This design was run with a modified .lib file in place of the original IHP SG13G2 PDK's. Gate delays, capacitances and power were changed (see the excerpt below), so these are not the results of the original IHP SG13G2. The PDK's .lef, .gds and wire RC files are unchanged.

### config.mk
export PLATFORM = ihp-sg13g2
export DESIGN_NAME = dq_write_seq_flat
export DESIGN_NICKNAME = d
export VERILOG_FILES = /design/src/rtl/dq_write_seq_pkg.sv /design/src/rtl/dq_write_seq_if.sv /design/src/rtl/dq_write_sched.sv /design/src/rtl/dq_write_seq.sv /design/src/flat_wrapper.sv
export SDC_FILE = /design/constraint.sdc
export NUM_CORES = 1
export LEC_CHECK = 0
export ABC_AREA = 1
export BUFFER_PORTS_ARGS = -buffer_cell sg13g2_buf_2
export CORE_MARGIN = 30
export CORE_UTILIZATION = 31
export CTS_CLUSTER_DIAMETER = 150
export DETAILED_ROUTE_END_ITERATION = 12
export LIB_FILES = /design/modified/sg13g2_stdcell_typ_1p20V_25C.lib
export MAX_ROUTING_LAYER = Metal4
export PLACE_DENSITY = 0.58
export SYNTH_ARGS = -nofsm -noshare
export SYNTH_HDL_FRONTEND = slang
export SYNTH_SLANG_ARGS = --single-unit
### constraint.sdc
create_clock -name clk -period 2.1 [get_ports clk]
set_clock_uncertainty 0.15 [all_clocks]
set_input_delay 0.105 -clock clk [delete_from_list [all_inputs] [get_ports clk]]
set_output_delay 0.105 -clock clk [all_outputs]
set_load 0.005 [all_outputs]
### src/rtl/dq_write_seq_pkg.sv
// dq_write_seq_pkg: strobe patterns, burst length and beat order shared by the lane write and read paths
package dq_write_seq_pkg;
  localparam logic [3:0] DQS_DATA = 4'b1010;
  localparam logic [3:0] DQS_IDLE = 4'b0000;
  localparam int BL8_CYCLES = 2;
  // Bit 3 of every 4-bit group is the first beat on the wire.
  localparam int BEAT0_BIT = 3;
  function automatic int beat_lsb(input int b, input int w);
    return (BEAT0_BIT - b) * w;
  endfunction
endpackage

### src/rtl/dq_write_seq_if.sv
// dq_write_seq_if: write-command side and serializer side of one DDR3 byte-lane write sequencer
// master: drives wr_start/wlat/wdata/wdm, receives the serializer patterns and status
// slave : the sequencer itself
interface dq_write_seq_if #(
  parameter int DQ_WIDTH = 8
);
  logic                  wr_start;
  logic [3:0]            wlat;
  logic [4*DQ_WIDTH-1:0] wdata;
  logic [3:0]            wdm;
  logic                  data_req;
  logic [4*DQ_WIDTH-1:0] dq_par;
  logic [3:0]            dm_par;
  logic                  dq_tri;
  logic [3:0]            dqs_par;
  logic                  dqs_tri;
  logic                  wr_busy;
  logic                  wr_err;
  modport master (
    output wr_start, wlat, wdata, wdm,
    input  data_req, dq_par, dm_par, dq_tri, dqs_par, dqs_tri, wr_busy, wr_err
  );
  modport slave (
    input  wr_start, wlat, wdata, wdm,
    output data_req, dq_par, dm_par, dq_tri, dqs_par, dqs_tri, wr_busy, wr_err
  );
endinterface

### src/rtl/dq_write_sched.sv
// dq_write_sched: burst schedule shift register, accept/drop check and window decode
// in : clk, rst_n, wr_start, wlat
// out: req_nx/data_nx/strb_nx/busy_nx (values for the next cycle), wr_err (sticky)
module dq_write_sched
  import dq_write_seq_pkg::*;
#(
  parameter int WLAT_MIN = 3,
  parameter int WLAT_MAX = 15
) (
  input  logic       clk,
  input  logic       rst_n,
  input  logic       wr_start,
  input  logic [3:0] wlat,
  output logic       req_nx,
  output logic       data_nx,
  output logic       strb_nx,
  output logic       busy_nx,
  output logic       wr_err
);
  localparam int SW = WLAT_MAX + 2;
  localparam logic [SW+1:0] WIN3 = {{(SW-1){1'b0}}, 3'b111};
  logic [SW-1:0] sched, sh, nx;
  logic [SW+1:0] win;
  logic          ok;
  // A burst sits at bit p of sched when its first data cycle is p-1 cycles away;
  // the new start is judged against the already-shifted schedule it will join.
  always_comb begin
    sh = sched >> 1;
    win = {1'b0, sh, 1'b0} & (WIN3 << wlat);
    ok = wr_start && {1'b0, wlat} >= 5'(WLAT_MIN) && {1'b0, wlat} <= 5'(WLAT_MAX) && !(|win);
    nx = sh | (ok ? SW'(1) << wlat : '0);
  end
  assign req_nx  = |nx[BL8_CYCLES+1:BL8_CYCLES];
  assign data_nx = |nx[BL8_CYCLES-1:0];
  // sched[0] is the last data cycle, so it keeps the strobe up for the postamble.
  assign strb_nx = |nx[BL8_CYCLES:0] | sched[0];
  assign busy_nx = |nx | strb_nx;
  always_ff @(posedge clk or negedge rst_n)
    if (!rst_n) begin
      sched  <= '0;
      wr_err <= 1'b0;
    end else begin
      sched  <= nx;
      wr_err <= wr_err | (wr_start & ~ok);
    end
endmodule

### src/rtl/dq_write_seq.sv
// dq_write_seq: half-rate DDR3 byte-lane write-burst sequencer feeding the DQ/DM/DQS serializers
// in : clk, rst_n, bus.wr_start, bus.wlat, bus.wdata, bus.wdm
// out: bus.data_req, bus.dq_par, bus.dm_par, bus.dq_tri, bus.dqs_par, bus.dqs_tri, bus.wr_busy, bus.wr_err
module dq_write_seq
  import dq_write_seq_pkg::*;
#(
  parameter int DQ_WIDTH = 8,
  parameter int WLAT_MIN = 3,
  parameter int WLAT_MAX = 15
) (
  input logic           clk,
  input logic           rst_n,
  dq_write_seq_if.slave bus
);
  logic                  req_nx, data_nx, strb_nx, busy_nx, err;
  logic                  req_q, dq_tri_q, dqs_tri_q, busy_q;
  logic [4*DQ_WIDTH-1:0] dq_q;
  logic [3:0]            dm_q, dqs_q;
  dq_write_sched #(
    .WLAT_MIN(WLAT_MIN),
    .WLAT_MAX(WLAT_MAX)
  ) u_sched (
    .clk     (clk),
    .rst_n   (rst_n),
    .wr_start(bus.wr_start),
    .wlat    (bus.wlat),
    .req_nx  (req_nx),
    .data_nx (data_nx),
    .strb_nx (strb_nx),
    .busy_nx (busy_nx),
    .wr_err  (err)
  );
  always_ff @(posedge clk or negedge rst_n)
    if (!rst_n) begin
      req_q     <= 1'b0;
      dq_q      <= '0;
      dm_q      <= '0;
      dqs_q     <= DQS_IDLE;
      dq_tri_q  <= 1'b1;
      dqs_tri_q <= 1'b1;
      busy_q    <= 1'b0;
    end else begin
      req_q     <= req_nx;
      dq_q      <= data_nx ? bus.wdata : '0;
      dm_q      <= data_nx ? bus.wdm : '0;
      dqs_q     <= data_nx ? DQS_DATA : DQS_IDLE;
      dq_tri_q  <= ~data_nx;
      dqs_tri_q <= ~strb_nx;
      busy_q    <= busy_nx;
    end
  assign bus.data_req = req_q;
  assign bus.dq_par   = dq_q;
  assign bus.dm_par   = dm_q;
  assign bus.dqs_par  = dqs_q;
  assign bus.dq_tri   = dq_tri_q;
  assign bus.dqs_tri  = dqs_tri_q;
  assign bus.wr_busy  = busy_q;
  assign bus.wr_err   = err;
endmodule

### src/flat_wrapper.sv
// flat-port wrapper written by rule: the top's interface ports become plain ports
module dq_write_seq_flat import dq_write_seq_pkg::*;
#(
  parameter int DQ_WIDTH = 8,
  parameter int WLAT_MIN = 3,
  parameter int WLAT_MAX = 15
)
  (clk, rst_n, bus_wr_start, bus_wlat, bus_wdata, bus_wdm, bus_data_req, bus_dq_par, bus_dm_par, bus_dq_tri, bus_dqs_par, bus_dqs_tri, bus_wr_busy, bus_wr_err);
  dq_write_seq_if #(.DQ_WIDTH(DQ_WIDTH)) bus_i ();
  input logic clk;
  input logic rst_n;
  input wire logic [$bits(bus_i.wr_start)-1:0] bus_wr_start;
  input wire logic [$bits(bus_i.wlat)-1:0] bus_wlat;
  input wire logic [$bits(bus_i.wdata)-1:0] bus_wdata;
  input wire logic [$bits(bus_i.wdm)-1:0] bus_wdm;
  output wire logic [$bits(bus_i.data_req)-1:0] bus_data_req;
  output wire logic [$bits(bus_i.dq_par)-1:0] bus_dq_par;
  output wire logic [$bits(bus_i.dm_par)-1:0] bus_dm_par;
  output wire logic [$bits(bus_i.dq_tri)-1:0] bus_dq_tri;
  output wire logic [$bits(bus_i.dqs_par)-1:0] bus_dqs_par;
  output wire logic [$bits(bus_i.dqs_tri)-1:0] bus_dqs_tri;
  output wire logic [$bits(bus_i.wr_busy)-1:0] bus_wr_busy;
  output wire logic [$bits(bus_i.wr_err)-1:0] bus_wr_err;
  assign bus_i.wr_start = bus_wr_start;
  assign bus_i.wlat = bus_wlat;
  assign bus_i.wdata = bus_wdata;
  assign bus_i.wdm = bus_wdm;
  assign bus_data_req = bus_i.data_req;
  assign bus_dq_par = bus_i.dq_par;
  assign bus_dm_par = bus_i.dm_par;
  assign bus_dq_tri = bus_i.dq_tri;
  assign bus_dqs_par = bus_i.dqs_par;
  assign bus_dqs_tri = bus_i.dqs_tri;
  assign bus_wr_busy = bus_i.wr_busy;
  assign bus_wr_err = bus_i.wr_err;
  dq_write_seq #(.DQ_WIDTH(DQ_WIDTH), .WLAT_MIN(WLAT_MIN), .WLAT_MAX(WLAT_MAX)) u_core (.clk(clk), .rst_n(rst_n), .bus(bus_i));
endmodule
### ihp-sg13g2_excerpts/config.mk
# Excerpt of ihp-sg13g2/config.mk
# A value set with ?= is a default, which the design's own settings replace.
export DONT_USE_CELLS += \
sg13g2_lgcp_1 \
sg13g2_sighold \
sg13g2_slgcp_1 \
sg13g2_dfrbp_2
export IO_PLACER_V ?= Metal2
export IO_PLACER_H ?= Metal3
export MIN_ROUTING_LAYER    ?= Metal2
export MAX_ROUTING_LAYER    ?= Metal5
### ihp-sg13g2_excerpts/tech.lef
# Excerpt of ihp-sg13g2/lef/sg13g2_tech.lef
LAYER Metal2
  TYPE ROUTING ;
  DIRECTION VERTICAL ;
  PITCH 0.48 ;
  WIDTH 0.20 ;
END Metal2
LAYER Metal3
  TYPE ROUTING ;
  DIRECTION HORIZONTAL ;
  PITCH 0.42 ;
  WIDTH 0.20 ;
END Metal3
LAYER Metal4
  TYPE ROUTING ;
  DIRECTION VERTICAL ;
  PITCH 0.48 ;
  WIDTH 0.20 ;
END Metal4
LAYER Metal5
  TYPE ROUTING ;
  DIRECTION HORIZONTAL ;
  PITCH 0.42 ;
  WIDTH 0.20 ;
END Metal5
# Excerpt of ihp-sg13g2/lef/sg13g2_stdcell.lef
SITE CoreSite
  CLASS CORE ;
  SIZE 0.48 BY 3.78 ;
END CoreSite
### ihp-sg13g2_excerpts/setRC.tcl
# Excerpt of ihp-sg13g2/setRC.tcl
# Resistance in kohm and capacitance in pF, per um of wire. Final timing uses extracted values instead.
set_layer_rc -layer Metal2 -resistance 2.53519E-03 -capacitance 1.69121E-04
set_layer_rc -layer Metal3 -resistance 1.54329E-03 -capacitance 1.82832E-04
set_layer_rc -layer Metal4 -resistance 6.31424E-04 -capacitance 1.66454E-04
set_layer_rc -layer Metal5 -resistance 6.84051E-04 -capacitance 8.57431E-05
set_wire_rc -signal -resistance 2.07259E-03 -capacitance 1.73072E-04
set_wire_rc -clock -resistance 2.48603E-03 -capacitance 1.44812E-04
### ihp-sg13g2_excerpts/modified/cells.lib
/* Modified .lib (not the original IHP SG13G2 values) */
/* An excerpt, not the whole library; the values are the modified ones that the flow read. It holds,
   for a selection of cell families, the type with the most total area after synthesis (run 1). Some
   cells of the worst setup path after synthesis (run 1) are included. Delay tables are given for
   some arcs of that path, cut to the rows and columns near its slews and loads. The other tables
   are samples, cut to their first index points. Everything else is left out. */
/* /design/modified/sg13g2_stdcell_typ_1p20V_25C.lib (modified) */
library (sg13g2_stdcell_typ_1p20V_25C) {
  delay_model : table_lookup;
  capacitive_load_unit (1,pf);
  leakage_power_unit : "1pW";
  time_unit : "1ns";
  voltage_unit : "1V";
  nom_voltage : 1.2;
  power_lut_template (POWER_7x7ds1) {
    variable_1 : input_transition_time;
    variable_2 : total_output_net_capacitance;
  }
  lu_table_template (TIMING_DELAY_7x7ds1) {
    variable_1 : input_net_transition;
    variable_2 : total_output_net_capacitance;
  }
  power_lut_template (passive_POWER_7x1ds1) {
    variable_1 : input_transition_time;
  }
  cell (sg13g2_a21oi_1) {
    area : 9.072;
    cell_leakage_power : 153.399;
    pin (Y) {
      direction : "output";
      function : "!((A1*A2)+B1)";
      timing () {
        related_pin : "A1";
        timing_sense : negative_unate;
        timing_type : combinational;
        cell_rise (TIMING_DELAY_7x7ds1) {
          index_1 ("0.0186, 0.0966, 0.174");
          index_2 ("0.001, 0.0234");
          values ( \
            "0.059576, 0.226953", \
            "0.0922627, 0.268176", \
            "0.110155, 0.302834" \
          );
        }
      }
    }
    pin (A1) {
      direction : "input";
      capacitance : 0.00259197;
    }
    pin (A2) {
      direction : "input";
      capacitance : 0.00262256;
    }
    pin (B1) {
      direction : "input";
      capacitance : 0.00247533;
    }
  }
  cell (sg13g2_and2_1) {
    area : 9.072;
    cell_leakage_power : 104.584;
    pin (X) {
      direction : "output";
      function : "(A*B)";
      timing () {
        related_pin : "A";
        timing_sense : positive_unate;
        timing_type : combinational;
        cell_rise (TIMING_DELAY_7x7ds1) {
          index_1 ("0.0186, 0.0966");
          index_2 ("0.001, 0.0234");
          values ( \
            "0.0603307, 0.122925", \
            "0.0896234, 0.153103" \
          );
        }
      }
    }
    pin (A) {
      direction : "input";
      capacitance : 0.00249171;
    }
    pin (B) {
      direction : "input";
      capacitance : 0.0024854;
    }
  }
  cell (sg13g2_buf_1) {
    area : 7.2576;
    cell_leakage_power : 153.341;
    pin (X) {
      direction : "output";
      function : "A";
      timing () {
        related_pin : "A";
        timing_sense : positive_unate;
        timing_type : combinational;
        cell_rise (TIMING_DELAY_7x7ds1) {
          index_1 ("0.0186, 0.0966, 0.174");
          index_2 ("0.001, 0.0234");
          values ( \
            "0.0601381, 0.139531", \
            "0.100399, 0.180566", \
            "0.125583, 0.206643" \
          );
        }
      }
    }
    pin (A) {
      direction : "input";
      capacitance : 0.00269343;
    }
  }
  cell (sg13g2_dfrbpq_1) {
    area : 48.9888;
    cell_leakage_power : 357.361;
    pin (Q) {
      direction : "output";
      function : "IQ";
      timing () {
        related_pin : "CLK";
        timing_sense : non_unate;
        timing_type : rising_edge;
        cell_rise (TIMING_DELAY_7x7ds1) {
          index_1 ("0.0186, 0.0966, 0.174");
          index_2 ("0.001, 0.0234");
          values ( \
            "0.221963, 0.31461", \
            "0.275314, 0.368777", \
            "0.311764, 0.405055" \
          );
        }
      }
    }
    pin (CLK) {
      direction : "input";
      capacitance : 0.00229883;
      internal_power () {
        rise_power (passive_POWER_7x1ds1) {
          index_1 ("0.0186, 0.0966");
          values ( \
            "0.0125934, 0.012153" \
          );
        }
      }
    }
    pin (D) {
      direction : "input";
      capacitance : 0.00117828;
    }
    pin (RESET_B) {
      direction : "input";
      capacitance : 0.00422193;
    }
    ff (IQ,IQN) {
      clear : "RESET_B'";
      clocked_on : "CLK";
      next_state : "D";
    }
  }
  cell (sg13g2_inv_1) {
    area : 5.4432;
    cell_leakage_power : 47.2524;
    pin (Y) {
      direction : "output";
      function : "!(A)";
      timing () {
        related_pin : "A";
        timing_sense : negative_unate;
        timing_type : combinational;
        cell_fall (TIMING_DELAY_7x7ds1) {
          index_1 ("0.0186, 0.0966");
          index_2 ("0.001, 0.0234");
          values ( \
            "0.034399, 0.124816", \
            "0.0686537, 0.20388" \
          );
        }
      }
      internal_power () {
        related_pin : "A";
        rise_power (POWER_7x7ds1) {
          index_1 ("0.0186, 0.0966, 0.174");
          index_2 ("0.001, 0.0234");
          values ( \
            "0.00194351, 0.00249924", \
            "0.00194294, 0.00218989", \
            "0.00217779, 0.00211859" \
          );
        }
      }
    }
    pin (A) {
      direction : "input";
      capacitance : 0.00272408;
    }
  }
  cell (sg13g2_nand2_2) {
    area : 10.8864;
    cell_leakage_power : 181.472;
    pin (Y) {
      direction : "output";
      function : "!(A*B)";
      timing () {
        related_pin : "B";
        timing_sense : negative_unate;
        timing_type : combinational;
        cell_rise (TIMING_DELAY_7x7ds1) {
          index_1 ("0.0186, 0.0966");
          index_2 ("0.001, 0.0468");
          values ( \
            "0.0398726, 0.146326", \
            "0.0790118, 0.216276" \
          );
        }
      }
    }
    pin (A) {
      direction : "input";
      capacitance : 0.0055357;
    }
    pin (B) {
      direction : "input";
      capacitance : 0.005656;
    }
  }
  cell (sg13g2_nor2_1) {
    area : 7.2576;
    pin (Y) {
      direction : "output";
      function : "!(A+B)";
      timing () {
        related_pin : "A";
        timing_sense : negative_unate;
        timing_type : combinational;
        cell_fall (TIMING_DELAY_7x7ds1) {
          index_1 ("0.0966, 0.174, 0.3294");
          index_2 ("0.001, 0.0234");
          values ( \
            "0.0720114, 0.172546", \
            "0.0931181, 0.222103", \
            "0.121367, 0.29687" \
          );
        }
      }
    }
    pin (A) {
      direction : "input";
      capacitance : 0.0026758;
    }
    pin (B) {
      direction : "input";
      capacitance : 0.00256877;
    }
  }
  cell (sg13g2_nor2b_1) {
    area : 9.072;
    cell_leakage_power : 138.073;
    pin (Y) {
      direction : "output";
      function : "!(A+!B_N)";
      internal_power () {
        related_pin : "B_N";
        rise_power (POWER_7x7ds1) {
          index_1 ("0.0186, 0.0966");
          index_2 ("0.001, 0.0234");
          values ( \
            "0.00471511, 0.00489586", \
            "0.00460744, 0.0048388" \
          );
        }
      }
    }
    pin (A) {
      direction : "input";
      capacitance : 0.00257266;
    }
    pin (B_N) {
      direction : "input";
      capacitance : 0.00199402;
    }
  }
  cell (sg13g2_o21ai_1) {
    area : 9.072;
    cell_leakage_power : 173.497;
    pin (Y) {
      direction : "output";
      function : "!((A1+A2)*B1)";
      timing () {
        related_pin : "A1";
        timing_sense : negative_unate;
        timing_type : combinational;
        cell_rise (TIMING_DELAY_7x7ds1) {
          index_1 ("0.0186, 0.0966");
          index_2 ("0.001, 0.0234");
          values ( \
            "0.104941, 0.351094", \
            "0.149697, 0.40197" \
          );
        }
      }
    }
    pin (A1) {
      direction : "input";
      capacitance : 0.00404586;
    }
    pin (A2) {
      direction : "input";
      capacitance : 0.00400872;
    }
    pin (B1) {
      direction : "input";
      capacitance : 0.00385156;
    }
  }
  cell (sg13g2_or2_2) {
    area : 10.8864;
    cell_leakage_power : 159.713;
    pin (X) {
      direction : "output";
      function : "(A+B)";
      timing () {
        related_pin : "A";
        timing_sense : positive_unate;
        timing_type : combinational;
        cell_rise (TIMING_DELAY_7x7ds1) {
          index_1 ("0.0186, 0.0966, 0.174");
          index_2 ("0.001, 0.0468");
          values ( \
            "0.0632485, 0.131278", \
            "0.102716, 0.171475", \
            "0.129677, 0.200472" \
          );
        }
      }
    }
    pin (A) {
      direction : "input";
      capacitance : 0.00228416;
    }
    pin (B) {
      direction : "input";
      capacitance : 0.00212378;
    }
  }
  cell (sg13g2_tielo) {
    area : 7.2576;
    cell_leakage_power : 38.7582;
    pin (L_LO) {
      direction : "output";
      function : "0";
    }
  }
}
Results with the modified .lib:
After elaboration in Yosys (flattened, before gate mapping)

Index checks and enable logic that the tools add are counted.

Memory bits (read-only): 0
Latch bits: 0
Input port bits: 43
Flip-flop bits (word level): 62
Output and inout bits: 45
Memories kept: 0
Memory bits (writable): 0

Mux-type cells: 4
Bitwise gates (word level): 9
Shift operators: 2
Reduce and logical (&&, ||, !) cells: 8
Magnitude comparators: 1
Multipliers: 0
$add $sub $neg: 0
Equality and inequality tests: 0
Divide/modulo/power cells: 0

Operator list:

| operator                                                               | count |
|---|---|
| 32-bit 2-to-1 mux                                                      | 1 |
| 17-bit by 19-bit bitwise AND with 19-bit output                        | 1 |
| 19-bit OR reduction                                                    | 1 |
| 3-bit by 4-bit left shift with 19-bit output (first input constant)    | 1 |
| 17-bit 2-to-1 mux                                                      | 1 |
| 16-bit by 17-bit bitwise OR with 17-bit output                         | 1 |
| 17-bit OR reduction                                                    | 1 |
| 1-bit by 4-bit left shift with 17-bit output (first input constant)    | 1 |
| 4-bit 2-to-1 mux                                                       | 2 |
| 4-bit by 2-bit >= comparator with 1-bit output (second input constant) | 1 |
| 2-bit OR reduction                                                     | 2 |
| 1-bit NOT                                                              | 3 |
| 1-bit bitwise OR                                                       | 3 |
| 3-bit OR reduction                                                     | 1 |
| 1-bit logical AND                                                      | 2 |
| 1-bit bitwise AND                                                      | 1 |
| 1-bit zero test                                                        | 1 |

Logic depth before layout (Yosys ltp)

Gate-level depths: netlist (run 1).

Word-level depth: 10
Gate-level depth with buffers: 13
Mapped depth without buffers: 13

By module

Synthesis (run 1) repeated with hierarchy kept, for this count alone.

Cells, all modules: 226
Area, all modules: 4,494.2 sq um

By module, submodules not included:

| module         | times used | cells an instance | area each (sq um) | seq. area each (sq um) |
|---|---|---|---|---|
| dq_write_seq   | 1          | 86                | 2,445.8           | 2,008.5 |
| dq_write_sched | 1          | 140               | 2,048.4           | 832.8 |

Least setup slack after synthesis (run 1)

OpenSTA, ideal clock, no wires.

Path kind: reg2reg
From: register u_core.u_sched.sched[14]
To: register u_core.busy_q, in the netlist u_core.bus.wr_busy
Path buffers: 0
Stages on the path, launching flop included: 13
Arrival time: 1.221 ns
Clock period less this slack: 1.545 ns
Data required time: 1.777 ns
Library setup time: 0.173 ns
Slack: 0.555 ns
Cell sequence: dfrbpq_1 > inv_1 > nor3_1 > nor2_1 > and2_1 > nand2_2 > nand2_2 > and3_1 > nor2b_1 > and2_1 > and2_1 > and2_1 > nand2_2

Cells in the longest elaborated chain, start to end: 9
Elaborated cells between the ends (all ways): 10
Classes of those cells: mux (1); bitwise (4); reduce/logical (5)

RTL lines:

| what                                               | RTL line             | RTL |
|---|---|---|
| start, declared                                    | dq_write_sched.sv:22 | `logic [SW-1:0] sched, sh, nx;` |
| start signal, assigned                             | dq_write_sched.sv:43 | `sched <= nx;` |
| 17-bit by 19-bit bitwise AND with 19-bit output    | dq_write_sched.sv:29 | `win = {1'b0, sh, 1'b0} & (WIN3 << wlat);` |
| 19-bit OR reduction                                | dq_write_sched.sv:30 | `ok = wr_start && {1'b0, wlat} >= 5'(WLAT_MIN) && {1'b0, wlat} <= 5'(WLAT_MAX) && !(\|win);` |
| 1-bit zero test                                    | dq_write_sched.sv:30 |  |
| 1-bit logical AND                                  | dq_write_sched.sv:30 |  |
| 17-bit 2-to-1 mux                                  | dq_write_sched.sv:31 | `nx = sh \| (ok ? SW'(1) << wlat : '0);` |
| 16-bit by 17-bit bitwise OR with 17-bit output (*) | dq_write_sched.sv:31 |  |
| 3-bit OR reduction                                 | dq_write_sched.sv:36 | `assign strb_nx = \|nx[BL8_CYCLES:0] \| sched[0];` |
| 1-bit bitwise OR                                   | dq_write_sched.sv:36 |  |
| 1-bit bitwise OR (*)                               | dq_write_sched.sv:37 | `assign busy_nx = \|nx \| strb_nx;` |
| net u_core.busy_nx                                 | dq_write_seq.sv:15   | `logic req_nx, data_nx, strb_nx, busy_nx, err;` |
| end signal, assigned                               | dq_write_seq.sv:49   | `busy_q <= busy_nx;` |
| end, declared                                      | dq_write_seq.sv:16   | `logic req_q, dq_tri_q, dqs_tri_q, busy_q;` |

The timed path passes the listed nets; every way through them passes the cells marked *.

Worst setup path after layout (run 1)

From: input port bus_wlat[3]
To: register u_core.busy_q, in the netlist u_core.bus.wr_busy

Cells in the longest elaborated chain, start to end: 10
Elaborated cells between the ends (all ways): 14
Classes of those cells: order compare (1); shift (2); mux (1); bitwise (4); reduce/logical (6)

RTL lines:

| what                                               | RTL line             | RTL |
|---|---|---|
| start, declared                                    | flat_wrapper.sv:13   | `input wire logic [$bits(bus_i.wlat)-1:0] bus_wlat;` |
| 3-bit by 4-bit left shift with 19-bit output       | dq_write_sched.sv:29 |  |
| 17-bit by 19-bit bitwise AND with 19-bit output    | dq_write_sched.sv:29 |  |
| 19-bit OR reduction                                | dq_write_sched.sv:30 |  |
| 1-bit zero test                                    | dq_write_sched.sv:30 |  |
| 1-bit logical AND                                  | dq_write_sched.sv:30 |  |
| 17-bit 2-to-1 mux (*)                              | dq_write_sched.sv:31 |  |
| 16-bit by 17-bit bitwise OR with 17-bit output (*) | dq_write_sched.sv:31 |  |
| 3-bit OR reduction                                 | dq_write_sched.sv:36 |  |
| 1-bit bitwise OR                                   | dq_write_sched.sv:36 |  |
| 1-bit bitwise OR (*)                               | dq_write_sched.sv:37 |  |
| net u_core.busy_nx                                 | dq_write_seq.sv:15   |  |

Marked as above.

The excerpt's cells in the synthesized netlist (run 1)

Instances and area:

| cell type        | count | area of all instances (sq um) |
|---|---|---|
| dfrbpq_1         | 58    | 2,841.4 |
| nor2b_1          | 37    | 335.7 |
| inv_1            | 27    | 147.0 |
| and2_1           | 15    | 136.1 |
| nor2_1           | 14    | 101.6 |
| a21oi_1          | 11    | 99.8 |
| nand2_2          | 6     | 65.3 |
| buf_1            | 7     | 50.8 |
| or2_2            | 1     | 10.9 |
| o21ai_1          | 1     | 9.1 |
| tielo            | 1     | 7.3 |
| other types (15) | 43    | 473.5 |
| all cells        | 221   | 4,278.3 |

Cell delays on the worst setup path before layout (run 1)

OpenSTA, ideal clock, no wires.

Path kind: reg2reg
Launch clock arrival: 0.0000 ns

Arc by arc:

| cell type | pins     | edge in and out | slew at the input (ns) | fanout | output load (pF) | cell delay (ns) | output arrival (ns) |
|---|---|---|---|---|---|---|---|
| dfrbpq_1  | CLK to Q | rise to rise    | 0.0000                 | 1      | 0.0028           | 0.2166          | 0.2166 |
| inv_1     | A to Y   | rise to fall    | 0.0340                 | 2      | 0.0046           | 0.0573          | 0.2738 |
| nor3_1    | B to Y   | fall to rise    | 0.0411                 | 1      | 0.0026           | 0.1306          | 0.4045 |
| nor2_1    | A to Y   | rise to fall    | 0.1053                 | 1      | 0.0024           | 0.0810          | 0.4855 |
| and2_1    | B to X   | fall to fall    | 0.0497                 | 1      | 0.0054           | 0.0792          | 0.5647 |
| nand2_2   | B to Y   | fall to rise    | 0.0263                 | 1      | 0.0056           | 0.0548          | 0.6195 |
| nand2_2   | A to Y   | rise to fall    | 0.0561                 | 7      | 0.0170           | 0.1237          | 0.7432 |
| and3_1    | B to X   | fall to fall    | 0.1088                 | 1      | 0.0025           | 0.1004          | 0.8436 |
| nor2b_1   | A to Y   | fall to rise    | 0.0207                 | 2      | 0.0053           | 0.0862          | 0.9297 |
| and2_1    | B to X   | rise to rise    | 0.0878                 | 1      | 0.0025           | 0.0938          | 1.0236 |
| and2_1    | B to X   | rise to rise    | 0.0245                 | 1      | 0.0025           | 0.0708          | 1.0944 |
| and2_1    | A to X   | rise to rise    | 0.0225                 | 1      | 0.0056           | 0.0747          | 1.1691 |
| nand2_2   | A to Y   | rise to fall    | 0.0335                 | 1      | 0.0012           | 0.0521          | 1.2212 |

Arrival time: 1.2212 ns
Data required time: 1.7766 ns
Slack: 0.5554 ns

Results with the modified .lib:
==> impl_summary.txt, run 1 <==
----------------------------------------------------
[Status]
  Status ... complete, but fails checks
  Violations in the final reports ... max-fanout violations

[Detailed routing]
  Total via count after detailed routing ... 1887
  Sum of routed wire length over all layers ... 10.1 mm
  Sum of Metal3 wire segment lengths after detailed routing ... 4.12 mm
  Detailed-router iteration count before antenna repair ... 4
  WL Metal2 ... 5.83 mm
  Vias per inst ... 4.90
  Number of DRC markers in iteration 0 ... 79
  Routed length on Metal4 ... 149 microns
  Number of nets with antenna violations after routing ... 0
  Remaining DRCs ... 0
  Average wire per standard cell ... 26.2 microns

[Finish]
  Most frequent cells in the layout ... 86 x sg13g2_buf_2, 58 x sg13g2_dfrbpq_1, 41 x sg13g2_dlygate4sd3_1
  Number of flip-flops under the largest register name ... 32
  Fraction of layout instances using a drive strength above 1 ... 0.327
  Post-Route Utilization ... 0.457
  Most common library cell in the layout ignoring fill and taps ... sg13g2_buf_2
  N_diodes ... 0
  NumNets Final ... 424
  Filler cell count in the final layout ... 803
  Area growth, synth to finish ... 46.4%
  Final Cell Area ... 0.00627 sq mm

[Clock tree]
  Clock-pin slew on the worst setup and hold paths ... 40 ps
  Num CTS Buffers ... 17
  H-tree depth ... 4
  Max Root-Sink Buffers ... 2
  Root buffer cell ... sg13g2_buf_4
  TritonCTS clock tree ... built
  Worst-Skew Late Latency ... 440 ps
  Num Clock Sinks ... 58

[Pwr]
  Reported net switching power ... 0.519 mW
  Share of power burned in registers ... 0.607
  Internal Pwr Total ... 2.71 mW
  LEAKAGE ... 386 nW
  Worst ir drop on vdd ... 0.00355 V
  Cell Pwr Density ... 515 mW/mm^2
  Comb power frac ... 0.115
  Switching Share ... 0.161
  Clock network fraction of design power ... 0.277

[Yosys]
  Synthesis-stage register bit count ... 58
  Count of different cell masters after synthesis ... 26
  Summed instance area of the synthesized netlist ... 0.00428 sq mm
  Post-synthesis average cell area ... 19.4 sq um
  Post-synthesis instance total ... 221
  Proportion of synthesized chip area in sequential cells ... 0.664
  Count of warnings emitted by yosys ... 1

[Timing]
  Fmax achieved ... 513 MHz
  Pins over their fanout limit ... 1
  Unrepaired setup endpoints after global routing ... false
  Max Transition Viols Final ... 0
  Worst-margin pin slew ... 289 ps
  Setup total negative slack ... 0 ps
  Final hold violation count ... 0
  Final setup violation count ... 0
  Share of the cycle needed by the critical path after routing ... 0.928
  Post-layout minimum cycle time ... 1950 ps
  Worst-case headroom to the max-slew limit ... 0.885
  Least setup slack across all paths after layout ... 151 ps

[Setup path]
  Worst endpoint required time ... 2220 ps
  Setup crit start kind ... input pin
  Endpoint class of the critical path ... flop
  Arrival time of data at the critical path endpoint ... 2070 ps
  Flop-to-flop setup slack ... 320 ps
  CP Class ... input pin to flop
  Critical path fanouts, max ... 7

[Placement]
  Total placed instance area ... 0.00516 sq mm
  Post-placement setup slack ... 154 ps
  Number of buffers inserted by port buffering ... 85
  HPWL after detailed placement ... 7.62 mm
  Routability Congestion ... 0.660

[Die]
  Starting utilization of the core area ... 0.312
  DIE AREA ... 0.0315 sq mm
  Number of top-level pins ... 88
  Tapcell Cnt ... 0
  Die span in y ... 177 microns
  Horizontal extent of the die ... 177 microns
  Core Box Area ... 0.0137 sq mm
  Number of placement rows ... 31

[Global routing]
  Via count of the first global-routing pass ... 2073
  Overflow left after global routing ... 0
  Pin count of the biggest net entering global routing ... 17
  Initial antenna violation count ... 0
  First-pass GRT wire length ... 15.2 mm
  GR Util All Layers ... 0.0633

[Flow run]
  Number of max-cap violations ... 0

[Hold path]
  Worst hold path class ... input pin to flop

----------------------------------------------------
## area by class of cell
class	count	area, sq um	area share
flip-flops and latches	58	2840	0.454
repair buffers	147	1590	0.255
multi-input cells	124	1180	0.189
clock buffers	23	435	0.0695
inverters	31	194	0.0310
tie cells	2	14.5	0.00232
## cell usage after synthesis
cell type        instances  area share
sg13g2_dfrbpq_1         58        0.66
sg13g2_nor2b_1          37       0.078
sg13g2_inv_1            27       0.034
sg13g2_and2_1           15       0.032
sg13g2_nor2_1           14       0.024
sg13g2_a21oi_1          11       0.023
sg13g2_and3_1            8       0.024
sg13g2_buf_1             7       0.012
sg13g2_nor2_2            7       0.018
sg13g2_nand2_1           6       0.010
sg13g2_nand2_2           6       0.015
sg13g2_nor3_1            5       0.011
sg13g2_nor4_1            4       0.010
sg13g2_nor3_2            3       0.011
sg13g2_inv_4             2      0.0051
sg13g2_a21o_1            1      0.0030
sg13g2_a21oi_2           1      0.0034
sg13g2_a22oi_1           1      0.0025
sg13g2_and2_2            1      0.0025
sg13g2_inv_2             1      0.0017
sg13g2_inv_8             1      0.0042
sg13g2_nand2b_1          1      0.0021
sg13g2_nand3_1           1      0.0021
sg13g2_o21ai_1           1      0.0021
sg13g2_or2_2             1      0.0025
sg13g2_tielo             1      0.0017
## logic make-up (layout without fill, tap and decap cells)
group | after synthesis | count (layout) | synth area share
and+or+nand+nor | 109 | 109 | 0.243
AOI/OAI and AO/OA | 15 | 15 | 0.0343
other | 1 | 2 | 0.00170
buffers and inverters | 38 | 201 | 0.0573
DFF | 58 | 58 | 0.664
## stage by stage
stage	cells	hold slack (ps)	total power, mW
final	385	30.3	3.23
after global routing	385	48.5	3.35
after CTS	385	20.2	3.26
after detailed placement	321	138	2.31
after global placement	321	140	2.31
after floorplan	222	84.0	2.11
## repair_timing
item                      CTS  global route
hold buffers               41             0
setup buffers               0             0
hold endpoints to repair   47             0
gates resized for setup     0             0
## power by group through the flow
stage / Combinational (mW) / Sequential [mW] / Clock, mW
finish: 0.372 / 1.96 / 0.895
floorplan: 0.138 / 1.98 / 0
global route: 0.420 / 1.97 / 0.965
detailed placement: 0.335 / 1.98 / 0
CTS: 0.379 / 1.96 / 0.917
global placement: 0.335 / 1.98 / 0
## path summary, 6_finish.rpt
check,cells past startpoint,endpoint,from
max,14,u_core.bus.wr_busy,bus_wlat[3]
min in group asynchronous,2,u_core.bus.dm_par[1],rst_n
min,4,u_core.u_sched.sched[11],bus_wlat[1]
min reg2reg,0,u_core.u_sched.sched[1],u_core.u_sched.sched[2]
max in group asynchronous,4,u_core.u_sched.sched[7],rst_n
max reg2reg,12,u_core.bus.wr_busy,u_core.u_sched.sched[7]
## per-layer routing
layer   global-route usage  share of wire  vias to the layer above
Metal2               0.120           0.58                      814
Metal1                   -              -                     1054
Metal4             0.00128          0.015                        0
Metal5                   -              0                        -
Metal3              0.0676           0.41                       19
## critical path, stage by stage
cell                  delay (ps)
sg13g2_dlygate4sd3_1         440
sg13g2_buf_2                 140
sg13g2_buf_1                 170
sg13g2_nor3_2                180
sg13g2_or2_2                 120
sg13g2_nand2_1                90
sg13g2_nand2_2               100
sg13g2_nor2_2                100
sg13g2_buf_2                 140
sg13g2_a21oi_1               130
sg13g2_and3_1                130
sg13g2_and2_1                 70
sg13g2_and2_1                 90
sg13g2_nand2_2                70
Note: power is estimated with default switching activity, not from simulation.
==> inputs of run 2 (changes only) <==
Settings changed: CORE_MARGIN 30 to 24, RECOVER_POWER set to 100, SLEW_MARGIN set to 20.
Results with the modified .lib:
==> run 2 against run 1 <==
Compared with the run above: the run still ends with max-fanout violations unresolved; sequential power is essentially flat; clock power is essentially flat; critical endpoint unchanged; maximum frequency is essentially flat; cell count is the same; critical path depth grew 1; utilization grew 0.91 points; design area shrank 1.3%; via count grew 1.3%; combinational power shrank 7.8%; non-clock buffer count is the same.
==> impl_summary.txt, run 2 (synthesized netlist as in run 1, its figures left out) <==
----------------------------------------------------
[Status]
  Status ... complete, but fails checks
  Violations in the final reports ... max-fanout violations

[Timing]
  Final setup violation count ... 0
  Worst-case headroom to the max-slew limit ... 0.876
  Pins over their fanout limit ... 1
  Share of the cycle needed by the critical path after routing ... 0.927
  Unrepaired setup endpoints after global routing ... false
  Worst-margin pin slew ... 310 ps
  Final hold violation count ... 0
  Post-layout minimum cycle time ... 1950 ps
  Minimum hold slack ... 27.7 ps
  Max Transition Viols Final ... 0
  Fmax achieved ... 514 MHz
  Setup total negative slack ... 0 ps

[Setup path]
  Slowest cell on crit path ... sg13g2_dlygate4sd3_1
  Endpoint class of the critical path ... flop
  Critical Path Max Stage Delay ... 440 ps
  CP Class ... input pin to flop
  Critical Path, Cell by Cell ... dlygate4sd3_1, buf_2, nor2_2, nor2_2, nor3_2, nor2_1, a21oi_2, nor2_2, buf_1, and3_1, nor2_1, and2_1, and2_1, and2_1, nand2_2
  Arrival time of data at the critical path endpoint ... 2070 ps
  Critical path fanouts, max ... 6
  Setup crit start kind ... input pin
  Worst endpoint required time ... 2230 ps

[Detailed routing]
  Sum of routed wire length over all layers ... 9.47 mm
  Vias per inst ... 4.97
  Total via count after detailed routing ... 1912
  Number of DRC markers in iteration 0 ... 78
  Average wire per standard cell ... 24.6 microns
  Detailed-router iteration count before antenna repair ... 4
  Remaining DRCs ... 0
  Routed length on Metal4 ... 233 microns
  Number of nets with antenna violations after routing ... 0
  Sum of Metal3 wire segment lengths after detailed routing ... 3.88 mm
  WL Metal2 ... 5.36 mm

[Placement]
  Number of buffers inserted by port buffering ... 85
  Routability Congestion ... 0.687
  HPWL after detailed placement ... 7.20 mm

[Finish]
  Fraction of layout instances using a drive strength above 1 ... 0.208
  Number of flip-flops under the largest register name ... 32
  Area growth, synth to finish ... 44.5%
  Post-Route Utilization ... 0.466
  Filler cell count in the final layout ... 790
  Multi-input gate area in the final layout ... 0.00118 sq mm
  Most common library cell in the layout ignoring fill and taps ... sg13g2_buf_1
  NumNets Final ... 424
  Most frequent cells in the layout ... 70 x sg13g2_buf_1, 58 x sg13g2_dfrbpq_1, 41 x sg13g2_dlygate4sd3_1, 41 x sg13g2_buf_2, 37 x sg13g2_nor2b_1
  Seq. cell area ... 0.00284 sq mm
  N_diodes ... 0

[Global routing]
  First-pass GRT wire length ... 14.4 mm
  Via count of the first global-routing pass ... 2050
  GR Util All Layers ... 0.0694
  Pin count of the biggest net entering global routing ... 17
  Initial antenna violation count ... 0
  Overflow left after global routing ... 0

[Pwr]
  Power after layout ... 3.19 mW
  LEAKAGE ... 363 nW
  Worst ir drop on vdd ... 0.00697 V
  Cell Pwr Density ... 516 mW/mm^2

[Clock tree]
  TritonCTS clock tree ... built
  Max Root-Sink Buffers ... 2
  Num Clock Sinks ... 58
  Root buffer cell ... sg13g2_buf_4
  Num CTS Buffers ... 17
  Clock-pin slew on the worst setup and hold paths ... 40 ps
  Worst-Skew Late Latency ... 440 ps
  H-tree depth ... 4

[Die]
  Horizontal extent of the die ... 165 microns
  Number of placement rows ... 30
  Core Box Area ... 0.0133 sq mm
  Starting utilization of the core area ... 0.322
  Number of top-level pins ... 88
  DIE AREA ... 0.0274 sq mm
  Die span in y ... 165 microns
  Tapcell Cnt ... 0

[Hold path]
  Worst hold path class ... input pin to flop

[Flow run]
  Number of max-cap violations ... 0

----------------------------------------------------
==> run 2: cell types whose count changed in the layout (fill, tap and decap cells not counted) <==
cell and change:
sg13g2_nand2_2 -2, sg13g2_buf_2 -45, sg13g2_nand2_1 +2, sg13g2_buf_1 +44, sg13g2_buf_4 +1
==> run 2: worst max-delay path: cells and delay by family <==
kind / cells / cell delay [ps]
AO/OA/AOI/OAI: 1 / 130
AND/OR/NAND/NOR: 11 / 1150
buffers and inverters: 3 / 710
==> run 2: routing by layer <==
layer / share of wire / up-vias / global-route usage
Metal1: - / 1057 / -
Metal2: 0.57 / 829 / 0.132
Metal3: 0.41 / 26 / 0.0740
Metal4: 0.025 / 0 / 0.000841
Metal5: 0 / - / -
==> run 2: layout make-up <==
type | count | share of cell area
inverters | 31 | 0.0314
repair buffers | 147 | 0.246
clock buffers | 23 | 0.0704
flip-flops and latches | 58 | 0.460
multi-input cells | 124 | 0.190
tie cells | 2 | 0.00235
==> run 2: worst paths after layout <==
kind | from | to | slack (ps) | cells past startpoint
setup / recovery | bus_wlat[0] | u_core.bus.wr_busy | 150 | 15
hold / removal | bus_wlat[1] | u_core.u_sched.sched[11] | 30 | 4
setup reg to reg | u_core.u_sched.sched[14] | u_core.bus.wr_busy | 250 | 11
hold reg to reg | u_core.u_sched.sched[2] | u_core.u_sched.sched[1] | 150 | 0
max in group asynchronous | rst_n | u_core.bus.dq_par[24] | 830 | 4
min in group asynchronous | rst_n | u_core.bus.data_req | 320 | 2
==> run 2: timing repair <==
action                                  4_1_cts  5_1_grt
gates resized for setup                       0        1
endpoints found under the hold margin        44        0
setup buffers                                 0        0
endpoints found under the setup margin        0        1
hold buffers                                 41        0
==> run 2: stage by stage <==
| step | worst slack, ps | cells | area (sq um) |
|---|---|---|---|
| floorplan | 555 | 222 | 4290 |
| global placement | 174 | 321 | 5160 |
| detailed placement | 145 | 321 | 5160 |
| CTS | 204 | 385 | 6260 |
| global route | 11.2 | 385 | 6180 |
| finish | 153 | 385 | 6180 |
==> run 2: report_power, final <==
part | switching, mW | internal (mW)
Sequential | 0.0292 | 1.93
Clock | 0.311 | 0.583
Combinational | 0.168 | 0.175
